### src/rtl/scan_decoder.sv
// Registered N-to-2^N active-low decoder with direct and auto-scan modes.
// Optional blank cycle after each scan advance: define SCAN_DECODER_BLANK_EN.
module scan_decoder #(
  parameter int SEL_W    = 3,
  parameter int PRESCALE = 4
) (
  input  logic                  iClk,
  input  logic                  iRst_n,
  input  logic [SEL_W-1:0]      iData,
  input  logic [1:0]            iEna,
  input  logic                  iMode,
  output logic [2**SEL_W-1:0]   oData,
  output logic [SEL_W-1:0]      oIndex,
  output logic                  oValid,
  output logic                  oWrap
);

  localparam int OUT_W = 2**SEL_W;
  localparam int CNT_W = (PRESCALE > 1) ? $clog2(PRESCALE) : 1;
  localparam logic [CNT_W-1:0] CNT_LAST = CNT_W'(PRESCALE - 1);

`ifdef SCAN_DECODER_BLANK_EN
  localparam bit BLANK_EN = (PRESCALE > 1);
`else
  localparam bit BLANK_EN = 1'b0;
`endif

  typedef enum logic [1:0] {IDLE, DIRECT, SCAN} state_t;

  state_t             state_q, state_d;
  logic [SEL_W-1:0]   scan_idx_q, scan_idx_d;
  logic [CNT_W-1:0]   cnt_q, cnt_d;
  logic [OUT_W-1:0]   data_q, data_d;
  logic [SEL_W-1:0]   index_q, index_d;
  logic               valid_q, valid_d;
  logic               wrap_q, wrap_d;
  logic               enabled;
  logic [SEL_W-1:0]   next_idx;

  function automatic logic [OUT_W-1:0] decode(input logic [SEL_W-1:0] idx);
    return ~(OUT_W'(1) << idx);
  endfunction

  assign enabled  = (iEna == 2'b10);
  assign next_idx = scan_idx_q + SEL_W'(1);

  always_comb begin
    state_d    = state_q;
    scan_idx_d = scan_idx_q;
    cnt_d      = cnt_q;
    data_d     = data_q;
    index_d    = index_q;
    valid_d    = valid_q;
    wrap_d     = 1'b0;
    if (!enabled) begin
      state_d = IDLE;
      data_d  = '1;
      valid_d = 1'b0;
    end else if (!iMode) begin
      state_d = DIRECT;
      data_d  = decode(iData);
      index_d = iData;
      valid_d = 1'b1;
    end else if (state_q != SCAN) begin
      state_d    = SCAN;
      scan_idx_d = iData;
      cnt_d      = '0;
      data_d     = decode(iData);
      index_d    = iData;
      valid_d    = 1'b1;
    end else if (cnt_q == CNT_LAST) begin
      // Disable and mode change are handled above, so they already win over expiry.
      cnt_d      = '0;
      scan_idx_d = next_idx;
      index_d    = next_idx;
      wrap_d     = (scan_idx_q == '1);
      data_d     = BLANK_EN ? '1 : decode(next_idx);
      valid_d    = !BLANK_EN;
    end else begin
      cnt_d   = cnt_q + CNT_W'(1);
      data_d  = decode(scan_idx_q);
      index_d = scan_idx_q;
      valid_d = 1'b1;
    end
  end

  always_ff @(posedge iClk or negedge iRst_n) begin
    if (!iRst_n) begin
      state_q    <= IDLE;
      scan_idx_q <= '0;
      cnt_q      <= '0;
      data_q     <= '1;
      index_q    <= '0;
      valid_q    <= 1'b0;
      wrap_q     <= 1'b0;
    end else begin
      state_q    <= state_d;
      scan_idx_q <= scan_idx_d;
      cnt_q      <= cnt_d;
      data_q     <= data_d;
      index_q    <= index_d;
      valid_q    <= valid_d;
      wrap_q     <= wrap_d;
    end
  end

  assign oData  = data_q;
  assign oIndex = index_q;
  assign oValid = valid_q;
  assign oWrap  = wrap_q;

endmodule

### config.mk
export PLATFORM = ihp-sg13g2
export DESIGN_NAME = scan_decoder
export DESIGN_NICKNAME = d
export VERILOG_FILES = /design/src/rtl/scan_decoder.sv
export SDC_FILE = /design/constraint.sdc
export NUM_CORES = 1
export LEC_CHECK = 0
export BUFFER_PORTS_ARGS = -buffer_cell sg13g2_buf_2
export CORE_AREA = 20 20 109 112
export DETAILED_ROUTE_END_ITERATION = 10
export DIE_AREA = 0 0 129 132
export RECOVER_POWER = 25
export SYNTH_ARGS = -nofsm -noshare
export SYNTH_HDL_FRONTEND = slang
export SYNTH_SLANG_ARGS = --single-unit
### constraint.sdc
create_clock -name iClk -period 1.23 [get_ports iClk]
set_clock_uncertainty 0.1 [all_clocks]
set_input_delay 0.1845 -clock iClk [delete_from_list [all_inputs] [get_ports iClk]]
set_output_delay 0.1845 -clock iClk [all_outputs]
set_load 0.005 [all_outputs]
After elaboration in Yosys (flattened, before gate mapping)
Index checks and enable logic that the tools add are counted.
W data, S select, Z words.
{"block": "op_classes", "mux": 17, "n_addsub": 2, "n_bitwise": 3, "eq_ne": 5, "shift": 3, "n_reduce_logical": 1}
{"cell": "$mux W8", "count": 4}
{"cell": "$not A8 Y8", "count": 3}
{"cell": "$shl A1 B3 Y8 const A", "count": 3}
{"cell": "$mux W2", "count": 5}
{"cell": "$mux W3", "count": 3}
{"cell": "$mux W1", "count": 5}
{"cell": "$eq A2 B2 Y1 const B", "count": 2}
{"cell": "$add A3 B1 Y3 const B", "count": 1}
{"cell": "$eq A3 B3 Y1 const B", "count": 1}
{"cell": "$ne A3 B2 Y1 const B", "count": 1}
{"cell": "$add A2 B1 Y2 const B", "count": 1}
{"cell": "$ne A2 B2 Y1 const B", "count": 1}
{"cell": "$reduce_and A2 Y1", "count": 1}
{"block": "word_totals", "word_cells": 38, "inputBits": 8, "ff_bits": 20}

Logic depth before layout (Yosys ltp)
Gate-level depths: netlist of the first run.
{"block": "depth", "word_depth": 7, "depth_mapped": 6, "mapped_depth_nobuf": 6}

Least setup slack after synthesis of the first run
No wires, ideal clock.
{"block": "synth_timing", "path_type": "input to register", "from": "input iEna[0]", "to": "register data_q[3] (netlist: oData[3])", "setup_slack_ps": 280, "arrival_time_ps": 723, "path_buffers": 1, "cell_stages": 6, "cell_sequence": "nand2b_2 -> inv_4 -> buf_8 -> and3_2 -> nand2_2 -> o21ai_1"}
{"block": "synth_between", "elab_chain_len": 2}
{"item": "start, declared", "line_no": "10", "source": "input logic [1:0] iEna,"}
{"item": "$eq A2 B2 Y1", "line_no": "44", "source": "assign enabled = (iEna == 2'b10);"}
{"item": "via enabled", "line_no": "37", "source": "logic enabled;"}
{"item": "$mux W8", "line_no": "55", "source": "if (!enabled) begin"}
{"item": "end signal, assigned", "line_no": "100", "source": "data_q <= data_d;"}
{"item": "end, declared", "line_no": "33", "source": "logic [OUT_W-1:0] data_q, data_d;"}
The timed path passes the listed nets, and every way through them passes these cells.
A chain may end at the register's enable or synchronous reset.

Worst setup path in the final report of the first run
{"block": "layout_timing", "from": "register scan_idx_q[0]", "to": "register index_q[2] (netlist: oIndex[2])"}
{"block": "layout_between", "elab_chain_len": 4}
{"item": "start, declared", "line_no": "31", "source": "logic [SEL_W-1:0] scan_idx_q, scan_idx_d;"}
{"item": "start signal, assigned", "line_no": "98", "source": "scan_idx_q <= scan_idx_d;"}
{"item": "$add A3 B1 Y3", "line_no": "45", "source": "assign next_idx = scan_idx_q + SEL_W'(1);"}
{"item": "$mux W3 (2 in series)"}
{"item": "$mux W3", "line_no": "59", "source": "end else if (!iMode) begin"}
{"item": "end signal, assigned", "line_no": "101", "source": "index_q <= index_d;"}
{"item": "end, declared", "line_no": "34", "source": "logic [SEL_W-1:0] index_q, index_d;"}
Every way passes these cells.

==> results of run 1 <==
==> final cells by class <==
cell class | count | area (sq um)
Inverter | 13 | 76.20
Clock buffer | 5 | 72.58
Fill cell | 540 | 5559
Timing Repair Buffer | 30 | 254.0
Sequential cell | 20 | 979.8
Multi-Input combinational cell | 83 | 778.4
==> worst max-delay path: stages (launching register included) <==
cell      delay [ns]
dfrbpq_1        0.25
nand4_1         0.18
buf_1           0.14
xor2_1          0.11
a221oi_1        0.13
==> metal layers <==
layer,track usage [%],vias up,wire length (um)
Metal1,-,482,-
Metal2,6.396,368,1751
Metal3,5.021,16,1545
Metal4,0,2,31
Metal5,0,-,7
==> cell usage in the layout (no fill, tap or decap), drive strengths merged <==
cell type / n
nor3: 6
buf: 35
and3: 1
nand2: 11
nand2b: 4
nor2b: 5
xnor2: 1
a21oi: 6
nor2: 9
dfrbpq: 20
mux2: 1
or2: 1
and2: 5
nand4: 2
xor2: 1
nor4: 1
nand3b: 2
o21ai: 17
a21o: 2
nand3: 6
a221oi: 1
inv: 13
a22oi: 1
==> state kept, by name, indices dropped and copies added (netlist names) <==
signal,count
oData,8
oIndex,3
scan_idx_q,3
cnt_q,2
state_q,2
oValid,1
oWrap,1
==> power by group <==
part / switching (mW) / total (mW) / internal (mW)
sequential: 0.0254 / 0.954 / 0.929
combinational: 0.0789 / 0.143 / 0.0641
clock: 0.131 / 0.281 / 0.149
==> metrics by stage <==
step	setup slack [ns]	util (%)	instance area, sq um	hold slack [ns]	total power, mW
detailed placement	0.1255	27.14	2096	0.1810	1.108
finish	0.1748	27.99	2161	0.06142	1.378
floorplan	0.2802	-	1927	0.1404	1.059
global route	0.08189	27.99	2161	0.06896	1.433
CTS	0.1757	28.08	2168	0.06306	1.389
global placement	0.1393	27.14	2096	0.1837	1.108
==> kinds of logic (layout without fill, tap and decap cells) <==
| logic type | after synthesis | in the layout | share of synthesized area (%) |
|---|---|---|---|
| buffers and inverters | 19 | 48 | 8.475 |
| and+or+nand+nor | 53 | 53 | 24.77 |
| AOI/OAI and AO/OA | 27 | 27 | 13.46 |
| muxes | 1 | 1 | 0.9416 |
| xor gates and xnor gates | 2 | 2 | 1.507 |
| DFF | 20 | 20 | 50.85 |
==> path summary, 6_finish.rpt <==
path                       cells after the start  slack [ns]    endpoint     startpoint
max                                            4        0.17   oIndex[2]  scan_idx_q[0]
min                                            2        0.06  state_q[0]          iMode
max reg2reg                                    4        0.17   oIndex[2]  scan_idx_q[0]
min reg2reg                                    2        0.19   oIndex[0]      oIndex[0]
max in group asynchronous                      2        0.57    cnt_q[0]         iRst_n
min in group asynchronous                      1        0.18   oIndex[2]         iRst_n
==> results.toml, run 1 <==
[synth]
ys_seq_area_share_pct = 50.85
ys_warn_count = 1
synth-seq-cells = 20
synth_area_sq_um = 1927
yosysUniqueCellTypes = 30
yosys-top-cells-count = "20 x dfrbpq_1, 17 x o21ai_1, 12 x inv_1"
synth_ff_type = "dfrbpq_1"
yosysTopAreaCellShare_pct = 50.85
yosysTopAreaCell = "dfrbpq_1"
synth.area.top_cells = "dfrbpq_1 51%, o21ai_1 8.0%, inv_1 3.4%"
post-synth-top-count-cell = "dfrbpq_1"
synth_area_per_cell_sq_um = 15.79
netlist_instances = 122
syn_nets = 130

[timing]
post-route-period-util_pct = 85.79
tightest_slew_ns = 0.2927
slew_violations = 0
fin_crit_ns = 1.055
drv_fanout = 0
slew_headroom_pct = 88.32
achievable-frequency_ghz = 0.9477
setup_tns_ns = 0
rsz0062_at_grt = "no"
finalSetupViolCount = 0
hold_violations = 0

[power]
p_per_area_nw_per_um2 = 637.7
ir_drop_mv = 3.537
p_leak_nw = 351.4

[global_routing]
grt_start_max_net_pins = 9
overflow = 0
grt_pass1_vias = 875
grt_usage_pct = 2.826
grt_pass1_wl_mm = 5.299
antenna_found_initial = 0

[cts]
clock_sinks = 20
cts_max_path_buffers = 2
numCtsBuffers = 5
cts_tree = "built"
htreeDepth = 2
hold_buffers = 0
cts-resized-gates = 0
clock_latency_ns = 0.18
cts_setup_buffers = 0
path_clk_slew_ns = 0.04
root_buffer = "buf_4"

[route]
routedWlPerCell_um = 22.09
via_count = 868
post-route-drc-count = 0
routed_wl_mm = 3.335
final_antenna_net_count = 0
drtIter0Drc = 44
vias_per_cell = 5.748
drt_first_pass_iters = 4

[floorplan]
boundaryPins = 21
die_h_um = 132
rows = 23
die-width_um = 129
start_util_pct = 24.96
core_area_sq_um = 7720
dieArea_sq_um = 17030
tap-cell-count = 0

[layout]
stdcell_count = 151
drive_gt1_share_pct = 19.87
fin_nets = 161
diodes = 0
area_delta_synth_final_pct = 12.15

[worst_setup_path]
critPathArrivalTime_ns = 1.00
crit_fanout = 7
cp-end-kind = "flip-flop"
required_ns = 1.18
crit_path_start_kind = "flip-flop"
path_class = "reg2reg"

[worst_hold_path]
hold_class = "in2reg"

[placed_design]
io_buffers = 20
gp_congestion = 0.4612
post-dp-hpwl_mm = 2.663
place_inst = 146

[job]
maxCapViolations = 0

[run_status]
status = "finished clean"
(Power assumes the default switching activity.)
==> run 2: changes to the inputs <==
- CORE_AREA: 20 20 109 112 -> 20 20 91 94
- DIE_AREA: 0 0 129 132 -> 0 0 111 114
==> run 2 against run 1 <==
Against the previous run:
- sequential power barely moved
- count of clock-buffer cells in the layout did not move
- via count rose by 2.3%
- hold slack got worse by 0.022 ns
- die area fell by 26%
- routed wire length rose by 1.9%
- critical path type unchanged
- highest routed layer unchanged
==> results.toml, run 2 (same netlist as run 1, synthesis figures left out) <==
[run_status]
status = "finished clean"

[placed_design]
gp_congestion = 0.4916
dpl_worst_slack_ns = 0.09571
dpl_cell_area_sq_um = 2079
place_inst = 144
io_buffers = 20
post-dp-hpwl_mm = 2.756

[timing]
drv_fanout = 0
finalSetupViolCount = 0
fin_ws_ns = 0.1342
hold_violations = 0
setup_tns_ns = 0
slew_headroom_pct = 89.88
fin_crit_ns = 1.096
tightest_slew_ns = 0.2538
achievable-frequency_ghz = 0.9125
rsz0062_at_grt = "no"
slew_violations = 0
post-route-period-util_pct = 89.09
holdWs_ns = 0.03933

[cts]
cts_tree = "built"
clock_latency_ns = 0.19
htreeDepth = 2
path_clk_slew_ns = 0.04
clock_sinks = 20
numCtsBuffers = 5
cts_setup_buffers = 0
hold_buffers = 0
root_buffer = "buf_4"
cts_max_path_buffers = 2
cts-resized-gates = 0

[worst_hold_path]
hold_class = "in2reg"

[floorplan]
rows = 18
die_h_um = 114
dieArea_sq_um = 12650
boundaryPins = 21
tap-cell-count = 0
core_area_sq_um = 4801
die-width_um = 111
start_util_pct = 40.14

[power]
ir_drop_mv = 4.118
p_leak_nw = 171.9
power_mw = 1.378
p_per_area_nw_per_um2 = 642.4

[layout]
fin_nets = 159
drive_gt1_share_pct = 19.46
area_delta_synth_final_pct = 11.30
final_common_cell = "dfrbpq_1"
post-route-util_pct = 44.67
largest_reg_flops = 8
final_cell_area_sq_um = 2145
diodes = 0
stdcell_count = 149
layout_common_cells = "20 x dfrbpq_1, 19 x buf_2, 17 x o21ai_1, 12 x inv_1"

[worst_setup_path]
crit_end = "oData[7]"
reg2regPathDepth = 4
cp-end-kind = "flip-flop"
crit_fanout = 5
crit_path_start_kind = "flip-flop"
r2r_end = "oData[7]"
required_ns = 1.19
critPathLaunch = "state_q[0]"
critPathArrivalTime_ns = 1.05
path_class = "reg2reg"
reg2reg_from = "state_q[0]"
rrSetupSlack_ns = 0.13

[global_routing]
grt_pass1_wl_mm = 5.774
grt_pass1_vias = 919
grt_start_max_net_pins = 9
overflow = 0
grt_usage_pct = 4.254
antenna_found_initial = 0

[route]
drtIter0Drc = 52
final_antenna_net_count = 0
post-route-drc-count = 0
via_count = 888
vias_per_cell = 5.960
drt_first_pass_iters = 4
routed_wl_mm = 3.398
routedWlPerCell_um = 22.81

[job]
maxCapViolations = 0
-- run 2: cell type report --
cell class | count | area [sq um]
multi-input combinational | 83 | 778.4
clock buffer | 5 | 72.58
sequential | 20 | 979.8
inverter | 13 | 76.20
timing repair buffer | 28 | 237.7
fill | 311 | 2656
-- run 2: how the worst min path moves through the flow --
stage                          from    endpoint  slack (ns)  depth (start not counted)
after floorplan               iMode  state_q[0]        0.14                          1
after global placement    oIndex[0]   oIndex[0]        0.18                          2
after detailed placement  oIndex[1]   oIndex[1]        0.19                          2
after CTS                     iMode  state_q[0]        0.04                          2
after global routing          iMode  state_q[0]        0.04                          2
final                         iMode  state_q[0]        0.04                          2
-- run 2: metal layers --
layer | share of wire, % | up-vias | routed length (um) | track usage (%)
Metal4 | 4.0 | 2 | 137 | 0
Metal2 | 52 | 379 | 1778 | 11.28
Metal5 | 0.29 | - | 10 | 0
Metal3 | 43 | 28 | 1472 | 6.445
Metal1 | - | 479 | - | -
-- run 2: power breakdown --
| part | internal (mW) | switching (mW) |
|---|---|---|
| combinational | 0.0625 | 0.0775 |
| clock | 0.149 | 0.131 |
| sequential | 0.929 | 0.0280 |
| total | 1.14 | 0.237 |
-- run 2: worst max-delay path, cell delays in order (launching register included) --
cell	delay, ns
dfrbpq_1	0.19
nand3b_1	0.19
nor2_1	0.25
nand4_1	0.18
o21ai_1	0.06
==> run 3: changes to the inputs <==
- SETUP_SLACK_MARGIN: not set -> 0.5
==> run 3 against run 2 <==
Against the previous run:
- hold slack better by 0.0049 ns
- final area up 19%
- setup slack improved by 0.10 ns
- non-clock buffer count up 30
- die area is the same
- power rose by 8.0%
- maximum frequency up 10%
==> results.toml, run 3 (same netlist as run 1, synthesis figures left out) <==
[worst_hold_path]
hold_depth = 2
hold_class = "in2reg"

[timing]
holdWs_ns = 0.04421
setup_tns_ns = 0
slew_violations = 0
hold_violations = 0
achievable-frequency_ghz = 1.007
finalSetupViolCount = 0
tightest_slew_ns = 0.2927
drv_fanout = 0
fin_crit_ns = 0.9930
post-route-period-util_pct = 80.73
rsz0062_at_grt = "yes"
slew_headroom_pct = 88.33

[worst_setup_path]
crit_fanout = 8
critPathArrivalTime_ns = 0.97
rrSetupSlack_ns = 0.24
cp-end-kind = "flip-flop"
required_ns = 1.21
path_class = "in2reg"
reg2regPathDepth = 7
crit_path_start_kind = "primary input"

[layout]
stdcell_count = 182
fin_nets = 189
largest_reg_flops = 8
fillers = 280
diodes = 0
drive_gt1_share_pct = 36.26
final_common_cell = "buf_1"
area_delta_synth_final_pct = 32.86
layout_common_cells = "28 x buf_1, 27 x buf_2, 17 x o21ai_1, 14 x dfrbpq_1, 9 x inv_1"

[route]
routed_wl_mm = 4.084
final_antenna_net_count = 0
via_count = 1073
post-route-drc-count = 0
routedWlPerCell_um = 22.44
wl_metal2_mm = 2.140
metal3_wirelength_mm = 1.710
drtIter0Drc = 86
vias_per_cell = 5.896
drt_first_pass_iters = 4
route.metal4.wl_um = 232

[cts]
htreeDepth = 2
clock_latency_ns = 0.19
cts_max_path_buffers = 2
hold_buffers = 0
numCtsBuffers = 5
root_buffer = "buf_4"
path_clk_slew_ns = 0.04
clock_sinks = 20
cts_tree = "built"

[placed_design]
post-dp-hpwl_mm = 2.639
gp_congestion = 0.4865
io_buffers = 20
place_inst = 144

[floorplan]
boundaryPins = 21
die_h_um = 114
rows = 18
tap-cell-count = 0
die-width_um = 111
start_util_pct = 40.14
core_area_sq_um = 4801
dieArea_sq_um = 12650

[power]
power_mw = 1.487
ir_drop_mv = 6.095
p_leak_nw = 153.2
p_per_area_nw_per_um2 = 581.0

[global_routing]
overflow = 0
grt_pass1_wl_mm = 6.616
grt_pass1_vias = 1062
grt_usage_pct = 4.900
antenna_found_initial = 0
grt_start_max_net_pins = 9

[job]
maxCapViolations = 0

[run_status]
status = "finished clean"
## run 3: cell types whose count changed in the layout (fill, tap and decap cells not counted), moves of 4 or more
cell | previous run | this run
nor3_1 | 6 | 2
nor3_2 | 0 | 4
buf_1 | 9 | 28
dfrbpq_1 | 20 | 14
dfrbpq_2 | 0 | 6
buf_2 | 19 | 27
## run 3: path summary, 6_finish.rpt
kind / startpoint / to
hold / removal: iMode / state_q[0]
setup / recovery: iEna[0] / cnt_q[1]
setup reg to reg: state_q[0] / oData[2]
hold reg to reg: oIndex[1] / oIndex[1]
max in group asynchronous: iRst_n / cnt_q[0]
min in group asynchronous: iRst_n / scan_idx_q[1]
## run 3: power by group
part	switching [mW]	internal, mW
clock	0.145	0.177
combinational	0.103	0.102
sequential	0.0277	0.933
total	0.276	1.21
## run 3: what timing repair did
| item | 4_1_cts | 5_1_grt |
|---|---|---|
| pin swaps | 19 | 4 |
| setup endpoints to repair | 28 | 31 |
| gates resized for setup | 25 | 7 |
| endpoints found under the hold margin | 0 | 0 |
| setup buffers | 28 | 2 |
## run 3: through the flow
step / cell area [sq um] / setup WS (ns) / utilization [%]
after floorplan: 1954 / 0.2949 / -
after global placement: 2092 / 0.1805 / 43.58
after detailed placement: 2092 / 0.1348 / 43.58
after CTS: 2538 / 0.2683 / 52.87
after global routing: 2560 / 0.1900 / 53.33
final: 2560 / 0.2370 / 53.33
## run 3: layout make-up
cell class | instances | area, sq um | share of cell area [%]
inverter | 13 | 81.65 | 3.189
multi-input combinational | 83 | 852.8 | 33.31
sequential | 20 | 990.7 | 38.70
clock buffer | 8 | 94.35 | 3.685
timing repair buffer | 58 | 540.7 | 21.12
## run 3: per-layer routing
metal	up-vias	track usage [%]	part of all wire, %
Metal4	0	0	5.7
Metal1	540	-	-
Metal3	46	7.297	42
Metal5	-	0	0
Metal2	487	13.17	52
## run 3: worst max-delay path, stage by stage
cell	delay, ns
buf_2	0.06
nand2b_1	0.27
inv_4	0.08
nand2_2	0.12
inv_2	0.08
o21ai_1	0.06
a21o_1	0.12
